==> src/rtl/sd_cmd_pkg.sv <==
// Shared definitions for the SD host command path (serializer and deserializer).
// Holds response frame lengths, the default N_CR timeout, the CRC7 polynomial
// and the receive FSM state encoding.
package sd_cmd_pkg;

  localparam int unsigned R2_LEN         = 136;
  localparam int unsigned SHORT_RESP_LEN = 48;
  localparam int unsigned DEF_TIMEOUT    = 64;

  // x^7 + x^3 + 1
  localparam logic [6:0] CRC7_POLY = 7'h09;

  typedef enum logic [1:0] {
    StIdle,
    StWait,
    StRecv,
    StDone
  } cmd_rx_state_e;

endpackage

==> src/rtl/cmd_deserializer_if.sv <==
// Bundle between the command controller (master) and the response deserializer
// (slave).
//   enable/long_resp/crc_chk : arm control and response type
//   in                       : serial CMD line (idles high)
//   out                      : received frame, right-aligned
//   valid/crc_err/frame_err  : completion pulse and its status flags
//   timeout/busy             : no-response pulse and receiver activity
interface cmd_deserializer_if
  import sd_cmd_pkg::*;
#(
  parameter int unsigned LONG_LEN = R2_LEN
);
  logic                enable;
  logic                long_resp;
  logic                crc_chk;
  logic                in;
  logic [LONG_LEN-1:0] out;
  logic                valid;
  logic                crc_err;
  logic                frame_err;
  logic                timeout;
  logic                busy;

  modport master (
    output enable, long_resp, crc_chk, in,
    input  out, valid, crc_err, frame_err, timeout, busy
  );

  modport slave (
    input  enable, long_resp, crc_chk, in,
    output out, valid, crc_err, frame_err, timeout, busy
  );
endinterface

==> src/rtl/crc7.sv <==
// Serial bit-in CRC7 generator/checker, MSB first, register initialised to 0.
// Ports: clk, reset (sync active-low), clear (zero the register), en (absorb din),
//        din (serial data bit), crc (current remainder).
module crc7
  import sd_cmd_pkg::*;
#(
  parameter logic [6:0] POLY = CRC7_POLY
) (
  input  logic       clk,
  input  logic       reset,
  input  logic       clear,
  input  logic       en,
  input  logic       din,
  output logic [6:0] crc
);

  logic [6:0] crc_q, crc_d;
  logic       fb;

  always_comb begin
    fb    = din ^ crc_q[6];
    crc_d = crc_q;
    if (clear) begin
      crc_d = '0;
    end else if (en) begin
      crc_d = {crc_q[5:0], 1'b0} ^ (fb ? POLY : 7'h00);
    end
  end

  always_ff @(posedge clk) begin
    if (!reset) crc_q <= '0;
    else        crc_q <= crc_d;
  end

  assign crc = crc_q;

endmodule

==> src/rtl/cmd_deserializer.sv <==
// SD CMD-line response receiver. Waits for the start bit, shifts in a 48-bit or
// 136-bit (R2) response MSB-first and reports framing, CRC7 and timeout status.
// Ports: clk, reset (sync active-low), bus (cmd_deserializer_if.slave).
// Build option: define CMD_DESER_CRC_EN to instantiate the CRC7 checker; without
// it crc_err is tied 0 and crc_chk is ignored.
module cmd_deserializer
  import sd_cmd_pkg::*;
#(
  parameter int unsigned LONG_LEN  = R2_LEN,
  parameter int unsigned SHORT_LEN = SHORT_RESP_LEN,
  parameter int unsigned TIMEOUT   = DEF_TIMEOUT
) (
  input logic                    clk,
  input logic                    reset,
  cmd_deserializer_if.slave      bus
);

  localparam int unsigned CntW = $clog2(LONG_LEN + 1);
  localparam int unsigned TW   = $clog2(TIMEOUT + 1);

  cmd_rx_state_e       state_q, state_d;
  logic [LONG_LEN-1:0] out_q, out_d;
  logic [CntW-1:0]     bit_cnt_q, bit_cnt_d;
  logic [TW-1:0]       idle_cnt_q, idle_cnt_d;
  logic                long_q, long_d;
  logic                chk_q, chk_d;
  logic                valid_q, valid_d;
  logic                timeout_q, timeout_d;
  logic                busy_q, busy_d;
  logic                frame_err_q, frame_err_d;
  logic                crc_err_q, crc_err_d;

  logic [CntW-1:0]     frame_len;
  logic [CntW-1:0]     cov_lo;
  logic                crc_clr;
  logic                crc_en;
  logic [6:0]          crc_val;

`ifdef CMD_DESER_CRC_EN
  crc7 #(
    .POLY (CRC7_POLY)
  ) u_crc7 (
    .clk   (clk),
    .reset (reset),
    .clear (crc_clr),
    .en    (crc_en),
    .din   (bus.in),
    .crc   (crc_val)
  );
`else
  assign crc_val = '0;
  logic unused_crc;
  assign unused_crc = ^{crc_clr, crc_en, chk_q, crc_val};
`endif

  always_comb begin
    state_d     = state_q;
    out_d       = out_q;
    bit_cnt_d   = bit_cnt_q;
    idle_cnt_d  = idle_cnt_q;
    long_d      = long_q;
    chk_d       = chk_q;
    valid_d     = 1'b0;
    timeout_d   = 1'b0;
    frame_err_d = frame_err_q;
    crc_err_d   = crc_err_q;
    crc_clr     = 1'b0;
    crc_en      = 1'b0;

    frame_len = long_q ? CntW'(LONG_LEN) : CntW'(SHORT_LEN);
    // R2 excludes its 8-bit header from CRC coverage; short frames cover from the start bit.
    cov_lo    = long_q ? CntW'(8) : '0;

    unique case (state_q)
      StIdle: begin
        if (bus.enable) begin
          state_d    = StWait;
          long_d     = bus.long_resp;
          chk_d      = bus.crc_chk;
          out_d      = '0;
          bit_cnt_d  = '0;
          idle_cnt_d = '0;
          crc_clr    = 1'b1;
        end
      end
      StWait: begin
        if (!bus.enable) begin
          state_d = StIdle;
        end else if (!bus.in) begin
          state_d   = StRecv;
          out_d     = {out_q[LONG_LEN-2:0], bus.in};
          bit_cnt_d = CntW'(1);
          crc_en    = (cov_lo == '0);
        end else if (idle_cnt_q == TW'(TIMEOUT - 1)) begin
          state_d   = StIdle;
          timeout_d = 1'b1;
        end else begin
          idle_cnt_d = idle_cnt_q + TW'(1);
        end
      end
      StRecv: begin
        if (!bus.enable) begin
          state_d = StIdle;
        end else begin
          out_d     = {out_q[LONG_LEN-2:0], bus.in};
          bit_cnt_d = bit_cnt_q + CntW'(1);
          // bit_cnt_q is the index of the bit being taken, counted from the start bit.
          crc_en    = (bit_cnt_q >= cov_lo) && (bit_cnt_q < frame_len - CntW'(8));
          if (bit_cnt_q == frame_len - CntW'(1)) state_d = StDone;
        end
      end
      StDone: begin
        valid_d     = 1'b1;
        frame_err_d = out_q[frame_len - CntW'(2)] | ~out_q[0];
`ifdef CMD_DESER_CRC_EN
        crc_err_d   = chk_q && (crc_val != out_q[7:1]);
`else
        crc_err_d   = 1'b0;
`endif
        state_d     = StIdle;
      end
      default: state_d = StIdle;
    endcase

    busy_d = (state_d == StWait) || (state_d == StRecv);
  end

  always_ff @(posedge clk) begin
    if (!reset) begin
      state_q     <= StIdle;
      out_q       <= '0;
      bit_cnt_q   <= '0;
      idle_cnt_q  <= '0;
      long_q      <= 1'b0;
      chk_q       <= 1'b0;
      valid_q     <= 1'b0;
      timeout_q   <= 1'b0;
      busy_q      <= 1'b0;
      frame_err_q <= 1'b0;
      crc_err_q   <= 1'b0;
    end else begin
      state_q     <= state_d;
      out_q       <= out_d;
      bit_cnt_q   <= bit_cnt_d;
      idle_cnt_q  <= idle_cnt_d;
      long_q      <= long_d;
      chk_q       <= chk_d;
      valid_q     <= valid_d;
      timeout_q   <= timeout_d;
      busy_q      <= busy_d;
      frame_err_q <= frame_err_d;
      crc_err_q   <= crc_err_d;
    end
  end

  assign bus.out       = out_q;
  assign bus.valid     = valid_q;
  assign bus.timeout   = timeout_q;
  assign bus.busy      = busy_q;
  assign bus.frame_err = frame_err_q;
  assign bus.crc_err   = crc_err_q;

endmodule

==> src/flat_wrapper.sv <==
// flat-port wrapper written by rule: the top's interface ports become plain ports
module cmd_deserializer_flat import sd_cmd_pkg::*;
#(
  parameter int unsigned LONG_LEN  = R2_LEN,
  parameter int unsigned SHORT_LEN = SHORT_RESP_LEN,
  parameter int unsigned TIMEOUT   = DEF_TIMEOUT
)
  (clk, reset, bus_enable, bus_long_resp, bus_crc_chk, bus_in, bus_out, bus_valid, bus_crc_err, bus_frame_err, bus_timeout, bus_busy);
  cmd_deserializer_if #(.LONG_LEN(LONG_LEN)) bus_i ();
  input logic clk;
  input logic reset;
  input wire logic [$bits(bus_i.enable)-1:0] bus_enable;
  input wire logic [$bits(bus_i.long_resp)-1:0] bus_long_resp;
  input wire logic [$bits(bus_i.crc_chk)-1:0] bus_crc_chk;
  input wire logic [$bits(bus_i.in)-1:0] bus_in;
  output wire logic [$bits(bus_i.out)-1:0] bus_out;
  output wire logic [$bits(bus_i.valid)-1:0] bus_valid;
  output wire logic [$bits(bus_i.crc_err)-1:0] bus_crc_err;
  output wire logic [$bits(bus_i.frame_err)-1:0] bus_frame_err;
  output wire logic [$bits(bus_i.timeout)-1:0] bus_timeout;
  output wire logic [$bits(bus_i.busy)-1:0] bus_busy;
  assign bus_i.enable = bus_enable;
  assign bus_i.long_resp = bus_long_resp;
  assign bus_i.crc_chk = bus_crc_chk;
  assign bus_i.in = bus_in;
  assign bus_out = bus_i.out;
  assign bus_valid = bus_i.valid;
  assign bus_crc_err = bus_i.crc_err;
  assign bus_frame_err = bus_i.frame_err;
  assign bus_timeout = bus_i.timeout;
  assign bus_busy = bus_i.busy;
  cmd_deserializer #(.LONG_LEN(LONG_LEN), .SHORT_LEN(SHORT_LEN), .TIMEOUT(TIMEOUT)) u_core (.clk(clk), .reset(reset), .bus(bus_i));
endmodule
==> config.mk <==
export PLATFORM = asap7
export DESIGN_NAME = cmd_deserializer_flat
export DESIGN_NICKNAME = d
export VERILOG_FILES = /design/src/rtl/sd_cmd_pkg.sv /design/src/rtl/cmd_deserializer_if.sv /design/src/rtl/crc7.sv /design/src/rtl/cmd_deserializer.sv /design/src/flat_wrapper.sv
export SDC_FILE = /design/constraint.sdc
export NUM_CORES = 1
export LEC_CHECK = 0
export ABC_AREA = 1
export BUFFER_PORTS_ARGS = -buffer_cell BUFx4_ASAP7_75t_R
export CORE_MARGIN = 0.5
export CORE_UTILIZATION = 56
export CORNER = WC
export DETAILED_ROUTE_END_ITERATION = 7
export GPL_ROUTABILITY_DRIVEN = 0
export MAX_ROUTING_LAYER = M5
export PLACE_DENSITY = 0.82
export SYNTH_ARGS = -nofsm -noshare
export SYNTH_HDL_FRONTEND = slang
export SYNTH_SLANG_ARGS = --single-unit
export TNS_END_PERCENT = 20
==> constraint.sdc <==
# times in ps, capacitances in fF
create_clock -name clk -period 610 [get_ports clk]
set_clock_uncertainty 10 [all_clocks]
set_input_delay 30.5 -clock clk [delete_from_list [all_inputs] [get_ports clk]]
set_output_delay 30.5 -clock clk [all_outputs]
set_load 0.5 [all_outputs]
==> summary.md, run 1 <==
| Metric | Value |
|---|---|
| Outcome | `complete, no violations` |
| TNS Setup | `0 ps` |
| M2 usage | `22.8%` |
| Post-cts resize count | `0` |
| CORE AREA | `169 sq um` |
| Ys flop type | `DFFHQNx1` |
| Detailed placement HPWL | `1.10 mm` |
| Largest net degree at the start of global routing | `111` |
| Share of cells above drive strength 1 | `28.8%` |
| Top-count cell post-synth | `INVx1` |
| Sequential group share of total power | `50.0%` |
| Slew Viols, Final | `0` |
| TritonCTS Buffers | `17` |
| Routed vias | `6261` |
| Switching power of the nets | `122 uW` |
| Pwr Density | `4610 nW/um^2` |
| Crit path kind | `reg2reg` |
| M3 Use GR | `21.1%` |
| CTS tree | `done` |
| Hold Vio Cnt, Final | `0` |
| Placed insts | `820` |
| Global route overflow | `0` |
| Die Wd | `14.1 um` |
| Synth unique cells | `29` |
| Max-Cap Viols | `0` |
| GRT Max-Usage Layer | `M2` |
| Io pins | `147` |
| # rows | `48` |
| Required time worst endpoint | `714 ps` |
| Routed vias/inst | `7.27` |
| Clk root buf | `BUFx4` |
| Nets | `758` |
| Vias in the first global route | `5840` |
| Leading area contributor after synthesis | `DFFHQNx1` |
| Fin crit period | `539 ps` |
| Global-route wire length before repair | `2.73 mm` |
| Pre-antenna DRT Iters | `4` |
| Post-route insts no fill | `861` |
| Yosys warning total | `1` |
| Clk network pwr share | `44.8%` |
| Post-route antenna net violation count | `0` |
| Maximum vdd ir drop | `2.00 mV` |
| Post-Synthesis Cell Area | `95.6 sq um` |
| Setup bufs post-CTS | `0` |
| Peak Freq | `1850 MHz` |
| Clock sinks | `158` |
| Most frequent cells after synthesis | `INVx1, DFFHQNx1, BUFx2` |
| Top cell type's share of synthesized area | `48.2%` |
| Worst skew pair latency | `124 ps` |
| Total Power | `491 uW` |
| Clock Tree Buf Depth | `2` |
| Hold_buf cts | `8` |
| Post-synthesis sequential area ratio | `48.2%` |
| FFs w/ async S/R, synth | `0%` |
| Hold crit path type | `in2reg` |
| Tightest Pin Transition | `233 ps` |
| Fillers | `768` |
| DRC | `0` |
| Global Route Usage Sum | `13.8%` |
| Post-Synthesis Cells | `757` |
| Critical Path AT | `643 ps` |
| Crit Path Max Fanout | `68` |
| DR WL/cell | `1.95 um` |
| Slew margin rel. | `27.3%` |
| Die extent in y | `14.1 um` |
| PortBufs | `144` |
| CTS H-tree lvls | `4` |
| 1st-iter DRT viols | `223` |
| Starting utilization of the core area | `56.7%` |
| Combinational Power Share | `5.2%` |
| Mapped Nets | `763` |
| Lkg Pwr | `1590 nW` |
| Global Route M4 Usage | `5.07%` |
| CP endpoint kind | `register` |
| Fin area | `106 sq um` |
| Net Sw Frac | `24.9%` |
| # diodes | `0` |
| Total routed wirelength | `1.68 mm` |
| Post-Synthesis Mean Instance Area | `0.126 sq um` |
| Synth Register Bits | `158` |
| Setup violators final | `0` |
| Layout overhead on the synthesized area | `11.3%` |
| Top cells by area, synth | `DFFHQNx1, AO32x1, BUFx2` |
| CP Launch Type | `register` |
| Placed cell area | `99.5 sq um` |
| Int Power | `367 uW` |
| Die Footprint | `198 sq um` |
| Setup repair after global routing missed its margin | `false` |
| Fin crit share | `88.4%` |
| Clock-pin slew on the worst setup and hold paths | `25 ps` |
-- critical path: stages, from the launching register on --
cell	delay [ps]
DFFHQNx1	108
BUFx2	60
INVx2	21
NAND2x1	34
NAND2x2	23
NAND2x2	59
NOR2x2	28
BUFx3	93
AO32x1	80
-- power groups by stage --
stage	clock network, mW	logic, mW	registers, mW
2_1_floorplan	0	0.0236	0.254
3_3_place_gp	0	0.0240	0.254
3_5_place_dp	0	0.0244	0.254
4_1_cts	0.222	0.0252	0.245
5_1_grt	0.230	0.0266	0.245
6_report	0.220	0.0254	0.245
-- flip-flops by register name, indices dropped and copies added (netlist names) --
register	count
u_core.bit_cnt_q	8
u_core.bus.busy	1
u_core.bus.frame_err	1
u_core.bus.out	136
u_core.bus.timeout	1
u_core.bus.valid	1
u_core.idle_cnt_q	7
u_core.long_q	1
u_core.state_q	2
-- through the flow --
step / utilization [%] / worst slack, ps / hold WS (ps)
after floorplan: - / 159 / 55.0
after global placement: 59.0 / 91.6 / 72.3
after detailed placement: 59.0 / 86.8 / 74.6
after CTS: 63.1 / 75.9 / 0.195
after global routing: 63.1 / 57.2 / 1.62
final: 63.1 / 70.7 / 7.92
-- logic make-up after synthesis --
group,share of synthesized area (%)
buffers and inverters,22.9
AO/OA/AOI/OAI,22.3
flip-flops,48.2
AND/OR/NAND/NOR,6.28
XOR/XNOR,0.335
other,0.0457
-- routing by layer --
| metal | wire [um] | up-vias |
|---|---|---|
| M2 | 570 | 3311 |
| M5 | 63 | 0 |
| M3 | 843 | 460 |
| M6 | 0 | 0 |
| M7 | 0 | - |
| M1 | - | 2398 |
| M4 | 204 | 92 |
-- cells in the final DEF, fill, tap and decap left out --
cell type	netlist	routed
AND2x2	10	10
BUFx24	0	1
BUFx6f	5	1
OA211x2	2	2
CKINVDCx8	0	3
TIELOx1	1	1
BUFx4f	0	1
AOI22x1	1	1
XOR2x2	1	1
NAND2x2	3	3
AO21x1	8	8
AOI211x1	2	2
AND3x1	6	6
OA21x2	4	4
CKINVDCx5p33	0	2
INVx6	0	1
AO32x1	136	136
NOR3x1	2	2
INVx5	0	5
OAI21x1	11	11
BUFx10	0	16
NAND2x1	12	12
DFFHQNx1	158	158
BUFx4	0	145
OR4x1	2	2
BUFx2	153	12
INVx1	163	163
AOI21x1	20	20
XNOR2x2	1	1
BUFx5	0	2
INVx2	3	3
BUFx3	27	3
NOR2x2	1	1
OR3x1	2	2
INVx3	1	3
NOR2x1	15	15
NAND3x1	6	6
-- layout make-up --
type / instances / area, sq um / share of cell area, %
Tap cell: 96 / 2.80 / 2.63
Tie cell: 1 / 0.0437 / 0.0411
Clock inverter: 13 / 2.38 / 2.23
Sequential cell: 158 / 46.1 / 43.3
Inverter: 167 / 7.38 / 6.93
Clock buffer: 19 / 3.92 / 3.68
Timing Repair Buffer: 162 / 16.2 / 15.2
Multi-Input combinational cell: 245 / 27.6 / 26.0
-- path summary, 6_finish.rpt --
check                   endpoint  slack (ps)  cells after the start                 from
max reg2reg   u_core.bus.out[15]          71                      8    u_core.state_q[1]
min reg2reg  u_core.bit_cnt_q[6]          74                      1  u_core.bit_cnt_q[6]
min          u_core.bus.out[126]           8                      3                reset
max           u_core.bus.out[15]          71                      8    u_core.state_q[1]
(Power assumes the default switching activity.)
==> run 2: changes to the inputs <==
--- a/config.mk
+++ b/config.mk
@@ -7,13 +7,15 @@
 export LEC_CHECK = 0
 export ABC_AREA = 1
 export BUFFER_PORTS_ARGS = -buffer_cell BUFx4_ASAP7_75t_R
+export CELL_PAD_IN_SITES_DETAIL_PLACEMENT = 1
+export CELL_PAD_IN_SITES_GLOBAL_PLACEMENT = 1
 export CORE_MARGIN = 0.5
-export CORE_UTILIZATION = 56
+export CORE_UTILIZATION = 43
 export CORNER = WC
 export DETAILED_ROUTE_END_ITERATION = 7
 export GPL_ROUTABILITY_DRIVEN = 0
 export MAX_ROUTING_LAYER = M5
-export PLACE_DENSITY = 0.82
+export PLACE_DENSITY_LB_ADDON = 0.1
 export SYNTH_ARGS = -nofsm -noshare
 export SYNTH_HDL_FRONTEND = slang
 export SYNTH_SLANG_ARGS = --single-unit
==> run 2 against run 1 <==
Critical path depth fell by 1. Global-route usage fell by 2.0 points. First-iteration DRC count fell by 22%. Combinational power rose by 2%. Critical path type unchanged. Highest routed layer unchanged.
==> summary.md, run 2 (same netlist as run 1, synthesis figures left out) <==
| Metric | Value |
|---|---|
| Outcome | `complete, no violations (unchanged)` |
| CP Launch Type | `register (unchanged)` |
| Clock sinks | `158 (unchanged)` |
| Most frequent cells in the layout | `INVx1, DFFHQNx1, BUFx4 (unchanged)` |
| Slew margin rel. | `31.1% (was 27.3%)` |
| Crit-path cells | `NAND2x2, NAND2x2, NAND2x2, INVx3, BUFx2, OAI21x1, AOI21x1 (was BUFx2, INVx2, NAND2x1, NAND2x2, NAND2x2, NOR2x2, BUFx3, AO32x1)` |
| Nets | `759 (was 758)` |
| Routed vias/inst | `7.05 (was 7.27)` |
| CTS H-tree lvls | `4 (unchanged)` |
| Global Route Usage Sum | `11.8% (was 13.8%)` |
| Fin crit share | `86.5% (was 88.4%)` |
| 1st-iter DRT viols | `173 (was 223)` |
| Clk root buf | `BUFx4 (unchanged)` |
| Clock Tree Buf Depth | `2 (unchanged)` |
| Die extent in y | `15.9 um (was 14.1 um)` |
| DR WL/cell | `2.11 um (was 1.95 um)` |
| Critical Path AT | `632 ps (was 643 ps)` |
| Largest net degree at the start of global routing | `69 (was 111)` |
| Hold crit path type | `in2reg (unchanged)` |
| CP endpoint kind | `register (unchanged)` |
| Seq. cell area | `46.1 sq um (unchanged)` |
| Post-route insts no fill | `876 (was 861)` |
| Crit Path Max Fanout | `35 (was 68)` |
| Pre-CTS WS | `84.0 ps (was 86.8 ps)` |
| TritonCTS Buffers | `17 (unchanged)` |
| Routed vias | `6176 (was 6261)` |
| Fillers | `1407 (was 768)` |
| CTS tree | `done (unchanged)` |
| Crit-path leading delay family | `simple AND/OR/NAND/NOR gates (was buffers and inverters)` |
| Tightest Pin Transition | `221 ps (was 233 ps)` |
| Required time worst endpoint | `714 ps (about the same)` |
| Crit-path max cell delay | `133 ps (was 108 ps)` |
| Global route overflow | `0 (unchanged)` |
| PortBufs | `144 (unchanged)` |
| Detailed placement HPWL | `1.24 mm (was 1.10 mm)` |
| CP max stage cell | `DFFHQNx1 (unchanged)` |
| Global-route wire length before repair | `2.90 mm (was 2.73 mm)` |
| Most frequent standard cell in the layout excluding fill and tap cells | `INVx1 (unchanged)` |
| Pwr Density | `4630 nW/um^2 (was 4610 nW/um^2)` |
| Max-Cap Viols | `0 (unchanged)` |
| Multi-input gate area | `27.6 sq um (unchanged)` |
| Fin worst setup slack | `82.1 ps (was 70.7 ps)` |
| Final hold slack | `11.5 ps (was 7.92 ps)` |
| Layout overhead on the synthesized area | `12.0% (was 11.3%)` |
| Vias in the first global route | `5986 (was 5840)` |
| Setup bufs post-CTS | `0 (unchanged)` |
| Share of cells above drive strength 1 | `28.9% (was 28.8%)` |
| Clock-pin slew on the worst setup and hold paths | `25 ps (about the same)` |
| Crit path kind | `reg2reg (unchanged)` |
| Maximum vdd ir drop | `1.88 mV (was 2.00 mV)` |
| Worst skew pair latency | `126 ps (was 124 ps)` |
| Fin crit period | `528 ps (was 539 ps)` |
| Placed insts | `836 (was 820)` |
| Setup violators final | `0 (unchanged)` |
| CORE AREA | `221 sq um (was 169 sq um)` |
| Slew Viols, Final | `0 (unchanged)` |
| # diodes | `0 (unchanged)` |
| Lkg Pwr | `1600 nW (was 1590 nW)` |
| Io pins | `147 (unchanged)` |
| DRC | `0 (unchanged)` |
| Largest register FFs | `136 (unchanged)` |
| Critical path buffer and inverter count | `2 (was 3)` |
| TNS Setup | `0 ps (unchanged)` |
| Post-cts resize count | `0 (unchanged)` |
| CP most frequent cell | `NAND2x2 (unchanged)` |
| Post-route antenna net violation count | `0 (unchanged)` |
| Die Wd | `15.9 um (was 14.1 um)` |
| Hold Vio Cnt, Final | `0 (unchanged)` |
| Die Footprint | `253 sq um (was 198 sq um)` |
| Starting utilization of the core area | `43.4% (was 56.7%)` |
| # rows | `55 (was 48)` |
| Setup repair after global routing missed its margin | `false (unchanged)` |
| Pre-antenna DRT Iters | `4 (unchanged)` |
| Total routed wirelength | `1.85 mm (was 1.68 mm)` |
| Peak Freq | `1890 MHz (was 1850 MHz)` |
## run 2: changes by cell type in the layout (fill, tap and decap cells not counted), sizes merged
cell / previous run / this run
BUF: 181 / 183
INV: 175 / 174
## run 2: per-stage QoR
stage          area, sq um  utilization (%)  power (mW)
2_1_floorplan         95.6                -       0.277
3_3_place_gp           100             45.4       0.279
3_5_place_dp           100             45.4       0.279
4_1_cts                107             48.5       0.500
5_1_grt                107             48.6       0.509
6_report               107             48.6       0.496
## run 2: final cells by class
cell class	instances	share of cell area [%]
Sequential cell	158	43.0
Multi-Input combinational cell	245	25.8
Timing Repair Buffer	163	15.3
Inverter	167	6.90
Clock buffer	20	3.77
Tap cell	110	2.99
Clock inverter	12	2.22
Tie cell	1	0.0408
## run 2: per-layer routing
metal | wire length, um | GRT usage [%] | vias up
M1 | - | - | 2400
M2 | 726 | 19.9 | 3360
M3 | 881 | 17.7 | 321
M4 | 176 | 4.42 | 95
M5 | 67 | 2.67 | 0
M6 | 0 | - | 0
M7 | 0 | - | -
## run 2: path summary, 6_finish.rpt
check / depth (start not counted) / to / from / slack (ps)
worst min register to register: 1 / u_core.bit_cnt_q[6] / u_core.bit_cnt_q[6] / 73
worst max register to register: 7 / u_core.idle_cnt_q[6] / u_core.state_q[1] / 82
worst max-delay path: 7 / u_core.idle_cnt_q[6] / u_core.state_q[1] / 82
worst min-delay path: 4 / u_core.long_q / bus_long_resp / 12
## run 2: worst register-to-register path: cells and delay by family, from the launching register on
family	cells	stage delay, ps
simple gates	3	168
compound gates	2	95
buf+inv	2	111
flops	1	133
## run 2: what timing repair did
action,in CTS,in global routing
setup endpoints to repair,0,0
hold buffers,7,1
endpoints found under the hold margin,43,2
## run 2: report_power, final
| group | internal (mW) | leakage [nW] | switching, mW |
|---|---|---|---|
| clock | 0.120 | 108 | 0.105 |
| sequential | 0.243 | 397 | 0.00186 |
| combinational | 0.00673 | 1100 | 0.0179 |
| total | 0.370 | 1600 | 0.125 |
==> run 3: changes to the inputs <==
--- a/config.mk
+++ b/config.mk
@@ -10,7 +10,7 @@
 export CELL_PAD_IN_SITES_DETAIL_PLACEMENT = 1
 export CELL_PAD_IN_SITES_GLOBAL_PLACEMENT = 1
 export CORE_MARGIN = 0.5
-export CORE_UTILIZATION = 43
+export CORE_UTILIZATION = 39
 export CORNER = WC
 export DETAILED_ROUTE_END_ITERATION = 7
 export GPL_ROUTABILITY_DRIVEN = 0
==> constraint.sdc (replaced) <==
# times in ps, capacitances in fF
create_clock -name clk -period 464 [get_ports clk]
set_clock_uncertainty 10 [all_clocks]
set_input_delay 23.2 -clock clk [delete_from_list [all_inputs] [get_ports clk]]
set_output_delay 23.2 -clock clk [all_outputs]
set_load 2 [all_outputs]
==> run 3 against run 2 <==
Cell count rose by 2.3%. Critical path depth stayed put. Setup slack worse by 53 ps. Non-clock buffer count increased by 16. Hold slack lost 2.5 ps. Total power increased by 34%. Combinational power is 46% higher. Sequential cell count unchanged. Largest power group unchanged.
==> summary.md, run 3 (same netlist as run 1, synthesis figures left out) <==
| Metric | Value |
|---|---|
| Reg2Reg Depth | `7 (unchanged)` |
| Clock Tree Buf Depth | `2 (unchanged)` |
| PortBufs | `144 (unchanged)` |
| CORE AREA | `240 sq um (was 221 sq um)` |
| Pre-antenna DRT Iters | `4 (unchanged)` |
| Total routed wirelength | `1.91 mm (was 1.85 mm)` |
| Most frequent cells in the layout | `INVx1, DFFHQNx1, BUFx4 (unchanged)` |
| Clock-pin slew on the worst setup and hold paths | `24 ps (was 25 ps)` |
| Clock sinks | `158 (unchanged)` |
| Worst skew pair latency | `126 ps (about the same)` |
| WL M4 | `158 um (was 176 um)` |
| DRC | `0 (unchanged)` |
| Largest net degree at the start of global routing | `71 (was 69)` |
| Io pins | `147 (unchanged)` |
| Setup bufs post-CTS | `0 (unchanged)` |
| DR WL/cell | `2.13 um (was 2.11 um)` |
| Pwr Density | `6130 nW/um^2 (was 4630 nW/um^2)` |
| Routed vias | `6324 (was 6176)` |
| Layout overhead on the synthesized area | `13.5% (was 12.0%)` |
| Global route overflow | `0 (unchanged)` |
| Min-delay src | `reset (was bus_long_resp)` |
| Global-route wire length before repair | `3.01 mm (was 2.90 mm)` |
| Fin area | `109 sq um (was 107 sq um)` |
| Post-route antenna net violation count | `0 (unchanged)` |
| Starting utilization of the core area | `39.8% (was 43.4%)` |
| Outcome | `complete, no violations (unchanged)` |
| RR Startpoint | `u_core.state_q[0] (was u_core.state_q[1])` |
| Crit-path cells | `NOR2x1, INVx1, NAND2x1, BUFx2, INVx1, NAND2x1, AND3x1 (was NAND2x2, NAND2x2, NAND2x2, INVx3, BUFx2, OAI21x1, AOI21x1)` |
| # rows | `57 (was 55)` |
| Core Util, Final | `45.2% (was 48.6%)` |
| Crit-path max cell delay | `115 ps (was 133 ps)` |
| M3 wire len | `923 um (was 881 um)` |
| Tightest Pin Transition | `238 ps (was 221 ps)` |
| Fin crit share | `93.7% (was 86.5%)` |
| Detailed placement HPWL | `1.28 mm (was 1.24 mm)` |
| Worst R2R Setup Slack | `29 ps (was 82 ps)` |
| Peak Freq | `2300 MHz (was 1890 MHz)` |
| Crit-path leading delay family | `simple AND/OR/NAND/NOR gates (unchanged)` |
| Placed cell area | `102 sq um (was 100 sq um)` |
| Share of cells above drive strength 1 | `30.3% (was 28.9%)` |
| Routed vias/inst | `7.06 (was 7.05)` |
| CP endpoint kind | `register (unchanged)` |
| CP Launch Type | `register (unchanged)` |
| TNS Setup | `0 ps (unchanged)` |
| Max-Cap Viols | `0 (unchanged)` |
| Hold crit path type | `in2reg (unchanged)` |
| Hold EP | `u_core.bus.out[107] (was u_core.long_q)` |
| Die Wd | `16.7 um (was 15.9 um)` |
| # diodes | `0 (unchanged)` |
| Critical path buffer and inverter count | `3 (was 2)` |
| CTS H-tree lvls | `4 (unchanged)` |
| M2 Wirelength | `775 um (was 726 um)` |
| Die Footprint | `278 sq um (was 253 sq um)` |
| Crit Reg-Reg Endpoint | `u_core.bit_cnt_q[1] (was u_core.idle_cnt_q[6])` |
| Nets | `775 (was 759)` |
| 1st-iter DRT viols | `186 (was 173)` |
| TritonCTS Buffers | `17 (unchanged)` |
| Crit path kind | `reg2reg (unchanged)` |
| Fin worst setup slack | `29.4 ps (was 82.1 ps)` |
| Critical Path AT | `531 ps (was 632 ps)` |
| Fin crit period | `435 ps (was 528 ps)` |
| Clk root buf | `BUFx4 (unchanged)` |
| Hold Vio Cnt, Final | `0 (unchanged)` |
| Hold path cells | `3 (was 4)` |
| Lkg Pwr | `1640 nW (was 1600 nW)` |
| Crit Path Max Fanout | `14 (was 35)` |
| Maximum vdd ir drop | `2.36 mV (was 1.88 mV)` |
| Pre-CTS WS | `23.9 ps (was 84.0 ps)` |
| Required time worst endpoint | `561 ps (was 714 ps)` |
| Die extent in y | `16.7 um (was 15.9 um)` |
| CTS tree | `done (unchanged)` |
| Slew margin rel. | `25.7% (was 31.1%)` |
| Vias in the first global route | `6002 (was 5986)` |
| Largest register FFs | `136 (unchanged)` |
| Global Route Usage Sum | `10.9% (was 11.8%)` |
| Setup violators final | `0 (unchanged)` |
| Slew Viols, Final | `0 (unchanged)` |
| Setup repair after global routing missed its margin | `false (unchanged)` |
| Most frequent standard cell in the layout excluding fill and tap cells | `INVx1 (unchanged)` |
| CP max stage cell | `DFFHQNx1 (unchanged)` |
run 3: what timing repair did:
| item | CTS | global route |
|---|---|---|
| resized for setup | 0 | 0 |
| hold buffers | 8 | 1 |
| hold endpoints to repair | 38 | 1 |
run 3: final cells by class:
class / count / area (sq um)
fill: 1504 / 132
tie: 1 / 0.0437
clock buffer: 22 / 4.59
multi-input combinational: 245 / 27.6
sequential: 158 / 46.1
clock inverter: 10 / 1.72
timing repair buffer: 179 / 17.8
inverter: 167 / 7.39
tap: 114 / 3.32
run 3: worst reg2reg max path, delay by kind of cell (launching register included):
kind / cells / stage delay (ps)
flip-flops: 1 / 115
AND/OR/NAND/NOR: 4 / 154
buffers and inverters: 3 / 139
run 3: metrics by stage:
step	instances	total power, mW	hold WS, ps
6_report	896	0.666	8.98
5_1_grt	896	0.683	0.579
4_1_cts	895	0.671	0.428
3_5_place_dp	855	0.370	74.7
3_3_place_gp	855	0.370	72.8
2_1_floorplan	757	0.364	47.7
run 3: routing by layer:
| metal | share of wire, % | global-route usage, % | vias to the layer above |
|---|---|---|---|
| M7 | 0 | - | - |
| M5 | 2.7 | 2.28 | 0 |
| M1 | - | - | 2432 |
| M2 | 41 | 18.3 | 3497 |
| M4 | 8.3 | 4.10 | 84 |
| M6 | 0 | - | 0 |
| M3 | 48 | 16.4 | 311 |
run 3: how the worst max path moves through the flow:
stage / to / from / cells after the start
global placement: u_core.bit_cnt_q[1] / u_core.state_q[0] / 7
global route: u_core.bit_cnt_q[1] / u_core.state_q[0] / 7
detailed placement: u_core.bit_cnt_q[1] / u_core.state_q[0] / 7
floorplan: u_core.bus.out[64] / u_core.state_q[0] / 8
finish: u_core.bit_cnt_q[1] / u_core.state_q[0] / 7
CTS: u_core.bit_cnt_q[1] / u_core.state_q[0] / 7
run 3: power breakdown:
| group | internal [mW] | switching, mW | total (mW) |
|---|---|---|---|
| combinational | 0.0109 | 0.0256 | 0.0376 |
| sequential | 0.320 | 0.00188 | 0.322 |
| clock | 0.175 | 0.131 | 0.306 |
